File: config.mk
export PLATFORM = ihp-sg13g2
export DESIGN_NAME = frodo_pack
export DESIGN_NICKNAME = d
export VERILOG_FILES = /design/src/rtl/frodo_pack.sv
export SDC_FILE = /design/constraint.sdc
export NUM_CORES = 1
export LEC_CHECK = 0
export ABC_AREA = 1
export BUFFER_PORTS_ARGS = -buffer_cell sg13g2_buf_2
export CORE_MARGIN = 17
export CORE_UTILIZATION = 58
export DETAILED_ROUTE_END_ITERATION = 6
export GPL_ROUTABILITY_DRIVEN = 1
export GPL_TIMING_DRIVEN = 0
export PLACE_DENSITY = 0.81
export SLEW_MARGIN = 25
export SYNTH_ARGS = -nofsm -noshare
export SYNTH_HDL_FRONTEND = slang
export SYNTH_SLANG_ARGS = --single-unit
export TNS_END_PERCENT = 5
File: constraint.sdc
create_clock -name clk -period 1.9 [get_ports clk]
set_input_delay 0.38 -clock clk [delete_from_list [all_inputs] [get_ports clk]]
set_output_delay 0.38 -clock clk [all_outputs]
set_load 0.005 [all_outputs]
File: src/rtl/frodo_pack.sv
// frodo_pack: packs four FrodoKEM coefficients per input word into the
// MSB-first Frodo.Pack bit string. The result is emitted as 64-bit words,
// with stream byte 0 in the lowest lane byte. D (15 or 16) is chosen at
// runtime by config_is16.
module frodo_pack (
    input  logic        clk,
    input  logic        rst,
    input  logic        config_is16,
    input  logic [63:0] in,
    input  logic        in_isReady,
    output logic        in_canReceive,
    input  logic        in_isLast,
    output logic [63:0] out,
    output logic        out_isReady,
    input  logic        out_canReceive,
    output logic        out_isLast
);

    typedef enum logic {
        RUN,
        FLUSH
    } packState_e;

    packState_e  state;
    packState_e  stateNext;

    // Stream bit s[k] lives at bitBuf[127-k]. Bits at or past cnt are always
    // zero, so a flushed partial word comes out already zero-padded.
    logic [127:0] bitBuf;
    logic [7:0]   cnt;

    logic [63:0]  packedWord;
    logic [7:0]   pushBits;
    logic         cntHigh;
    logic         push;
    logic         pop;

    assign cntHigh  = (cnt >= 8'd64);
    assign pushBits = config_is16 ? 8'd64 : 8'd60;
    assign push     = in_isReady & in_canReceive;
    assign pop      = out_isReady & out_canReceive;

    // Take the low D bits of each coefficient, MSB first, coefficient 0
    // first. D=15 leaves the word left-aligned with 4 zero tail bits.
    always_comb begin
        if (config_is16) begin
            packedWord = {in[15:0], in[31:16], in[47:32], in[63:48]};
        end else begin
            packedWord = {in[14:0], in[30:16], in[46:32], in[62:48], 4'b0000};
        end
    end

    // Present the head 64 stream bits with the first stream byte in the
    // lowest lane byte. Within each byte, the earliest stream bit is the MSB.
    always_comb begin
        out = '0;
        for (int j = 0; j < 8; j++) begin
            out[8*j +: 8] = bitBuf[127-8*j -: 8];
        end
    end

    // Handshake outputs depend only on state, fill level and out_canReceive.
    always_comb begin
        in_canReceive = 1'b0;
        out_isReady   = 1'b0;
        out_isLast    = 1'b0;
        case (state)
            RUN: begin
                in_canReceive = ~cntHigh | out_canReceive;
                out_isReady   = cntHigh;
            end
            FLUSH: begin
                out_isReady = (cnt != 8'd0);
                out_isLast  = (cnt <= 8'd64);
            end
            default: begin
                in_canReceive = 1'b0;
            end
        endcase
    end

    // Enter FLUSH on accepting the last input word. Return to RUN once the
    // pop that empties the buffer has happened.
    always_comb begin
        stateNext = state;
        case (state)
            RUN: begin
                if (push && in_isLast) begin
                    stateNext = FLUSH;
                end
            end
            FLUSH: begin
                if (pop && (cnt <= 8'd64)) begin
                    stateNext = RUN;
                end
            end
            default: begin
                stateNext = RUN;
            end
        endcase
    end

    // State register.
    always_ff @(posedge clk or negedge rst) begin
        if (!rst) begin
            state <= RUN;
        end else begin
            state <= stateNext;
        end
    end

    // Bit buffer and fill count. A pop shifts the head word out. A push ORs
    // the new bits in at the current tail, which sits after the pop when
    // both happen in the same cycle.
    always_ff @(posedge clk or negedge rst) begin
        if (!rst) begin
            bitBuf <= '0;
            cnt    <= 8'd0;
        end else if (pop && push) begin
            bitBuf <= (bitBuf << 64) | ({packedWord, 64'b0} >> (cnt - 8'd64));
            cnt    <= cnt - 8'd64 + pushBits;
        end else if (pop) begin
            bitBuf <= bitBuf << 64;
            cnt    <= (cnt <= 8'd64) ? 8'd0 : (cnt - 8'd64);
        end else if (push) begin
            bitBuf <= bitBuf | ({packedWord, 64'b0} >> cnt);
            cnt    <= cnt + pushBits;
        end
    end

endmodule

==> flow_summary.json <==
{
  "status": "finished with violations",
  "violations": "max-fanout violations, negative setup slack",
  "dieArea_um2": 52800,
  "fanout_violations": 1,
  "critical_path_class": "flip-flop to flip-flop",
  "syn_avg_cell_area_um2": 11.2,
  "layout-drive-gt1-share_pct": 17.5,
  "min_period_ns": 1.92,
  "grt_use_metal2_pct": 44.2,
  "leakagePower_nw": 825,
  "start_util_pct": 59.0,
  "first_iter_violations": 2458,
  "avgRoutedWirePerCell_um": 34.8,
  "finalNonFillerCells": 2390,
  "grt_pass1_vias": 15700,
  "io_pins": 137,
  "ys_types": 29,
  "crit_path_top_delay_cell": "dfrbpq_2",
  "synth_top_area_share_pct": 29.8,
  "finalHoldViolCount": 0,
  "cp_top_family": "buffers and inverters",
  "die_h_um": 230,
  "dpl.hpwl_mm": 67.9,
  "fin_crit_sh_pct": 101,
  "worst_setup_path_start_kind": "flip-flop",
  "yosys.area.top_type": "dfrbpq_1",
  "timing.fmax_mhz": 522,
  "gp_congestion": 0.685,
  "dpl.cell_count": 2286,
  "slew_headroom_pct": 85.8,
  "worst_slack_ns": -0.0172,
  "slew_violations": 0,
  "metal2_length_mm": 31.7,
  "yosys_warnings": 1,
  "tightest_slew_ns": 0.357,
  "first_pass_iters": 5,
  "cp_max_fo": 8,
  "rsz0062_at_grt": "yes",
  "clockBufferDepth": 3,
  "drcViolationCount": 0,
  "dr_wl_metal4_mm": 12.7,
  "portBuffers": 134,
  "fin_worst_skew_ns": 0.0130,
  "grt-busiest-layer": "Metal2",
  "worstPathArrival_ns": 2.14,
  "synthTopCellsByArea": "dfrbpq_1, nand2_1, nand3_1, a21oi_1, nor2_1",
  "nFillCells": 1838,
  "worst_ir_drop_vdd_uv": 30400,
  "cts_root_buf": "buf_8",
  "min_path_type": "primary input to flip-flop",
  "gr-usage-metal3_pct": 32.0,
  "htree_num_levels": 5,
  "n_tap_cell": 0,
  "clkLatencyLatePin_ns": 0.37,
  "antenna_left": 0,
  "numClockSinks": 135,
  "clkTransAtPathRegs_ns": 0.03,
  "drv_cap": 0,
  "end_kind": "flip-flop",
  "cts_hold_buf": 0,
  "syn_area_um2": 22200,
  "finalNetCount": 2455,
  "dr_total_vias": 17200,
  "cts_made_buffers": 49,
  "antenna_cells": 0,
  "synthesis.nets": 2060,
  "via_per_inst": 7.21,
  "cellPowerDensity_nw_per_um2": 808,
  "crit_chain": "buf_1 > buf_4 > buf_2 > buf_2 > buf_2 > buf_2 > buf_4 > buf_2 > o21ai_1 > nand2_1 > nand3b_1 > a22oi_1",
  "routed-wl-metal3_mm": 34.4,
  "crit_required_ns": 2.12,
  "synth_cells": 1990,
  "core-area_um2": 37700,
  "pre_cts_slack_ns": -1.16,
  "yosysSeqAreaShare_pct": 29.8,
  "crit_path_max_incr_delay_ns": 0.19,
  "area_growth_syn_to_layout_pct": 23.7,
  "grtUsageTotal_pct": 20.4,
  "setup_violations": 3,
  "final_common_cell": "nand2_1",
  "antenna_found_initial": 0,
  "grt_max_degree": 17,
  "cts_tree": "done",
  "overflow": 0,
  "routed_wl_mm": 83.2,
  "synth_seq_cells": 135,
  "fp.dieW_um": 230,
  "final_cell_mix": "nand2_1, nand3_1, buf_1, buf_2, nor2_1",
  "critical_path_buf_inv_count": 8,
  "grt_pass1_wl_mm": 119,
  "rows": 51,
  "crit_top_cell": "buf_2",
  "use_metal4_pct": 4.59
}
==> state kept, by name, summed over array words and instances, names as in the netlist <==
| name | cells |
|---|---|
| cnt | 6 |
| bitBuf | 128 |
| state | 1 |
==> through the flow <==
| stage | area (um^2) | total power [W] | setup TNS [ns] | util, % | hold slack, ns |
|---|---|---|---|---|---|
| after global routing | 27500 | 0.0231 | -1.09 | 73.0 | 0.168 |
| after detailed placement | 24600 | 0.0167 | -86.47 | 65.4 | 0.290 |
| after floorplan | 22200 | 0.0124 | 0 | - | 0.272 |
| final | 27500 | 0.0222 | -0.0350 | 73.0 | 0.193 |
| after CTS | 26800 | 0.0210 | -0.0810 | 71.1 | 0.203 |
| after global placement | 23400 | 0.0158 | -44.82 | 62.3 | 0.285 |
==> logic make-up after synthesis <==
family | Yosys count | synth area share [%]
buf+inv | 286 | 11.0
xor+xnor | 2 | 0.131
flops | 135 | 29.8
compound gates | 271 | 11.8
simple gates | 1296 | 47.3
==> routing by layer <==
layer	vias to the layer above	part of all wire [%]
Metal1	7467	-
Metal2	7595	38
Metal3	1897	41
Metal4	281	15
Metal5	-	5.2
==> timing repair <==
item,4_1_cts,5_1_grt
setup endpoints to repair,136,131
setup buffers,20,36
gates resized for setup,90,105
pin swaps,15,28
==> cells in the mapped netlist <==
master         count
a21o_1            19
a21oi_1          142
a21oi_2            1
a221oi_1           3
a22oi_1           47
and2_1            14
and3_1             4
and3_2             1
buf_1            138
buf_2             37
buf_4             24
buf_8             14
dfrbpq_1         135
dlygate4sd1_1      1
inv_1             63
inv_2              8
inv_8              1
nand2_1          592
nand2_2           14
nand2b_1          39
nand3_1          435
nand3b_1           2
nand4_1           11
nor2_1           142
nor2_2             5
nor2b_1           20
nor3_1            17
o21ai_1           59
xnor2_1            2
==> power by group <==
part | internal [W] | switching, W | total, W
registers | 0.00552 | 0.000406 | 0.00593
clock network | 0.00251 | 0.00113 | 0.00364
logic | 0.00466 | 0.00800 | 0.0127
total | 0.0127 | 0.00954 | 0.0222
==> final cells by class <==
class	instances	area, um^2	area share, %
timing repair buffer	346	3520	12.8
sequential	135	6620	24.1
buffer	212	2100	7.64
clock buffer	49	1500	5.47
inverter	72	421	1.53
clock inverter	7	38.1	0.139
multi-input combinational	1569	13300	48.4
==> tightest hold or removal path, delay by kind of cell <==
kind / cells / cell delay [ns]
buffers and inverters: 2 / 0.09
AOI/OAI and AO/OA: 1 / 0.06
==> path summary, 6_finish.rpt <==
check	start	endpoint	slack, ns	cells past startpoint
worst max-delay path	cnt[4]	bitBuf[61]	-0.02	12
worst min-delay path	in_isLast	state	0.19	3
worst max register to register	cnt[4]	bitBuf[61]	-0.02	12
worst min register to register	bitBuf[34]	bitBuf[34]	0.30	2
max in group asynchronous	rst	bitBuf[107]	0.69	5
min in group asynchronous	rst	bitBuf[83]	0.41	2
Note: power is estimated with default switching activity, not from simulation.
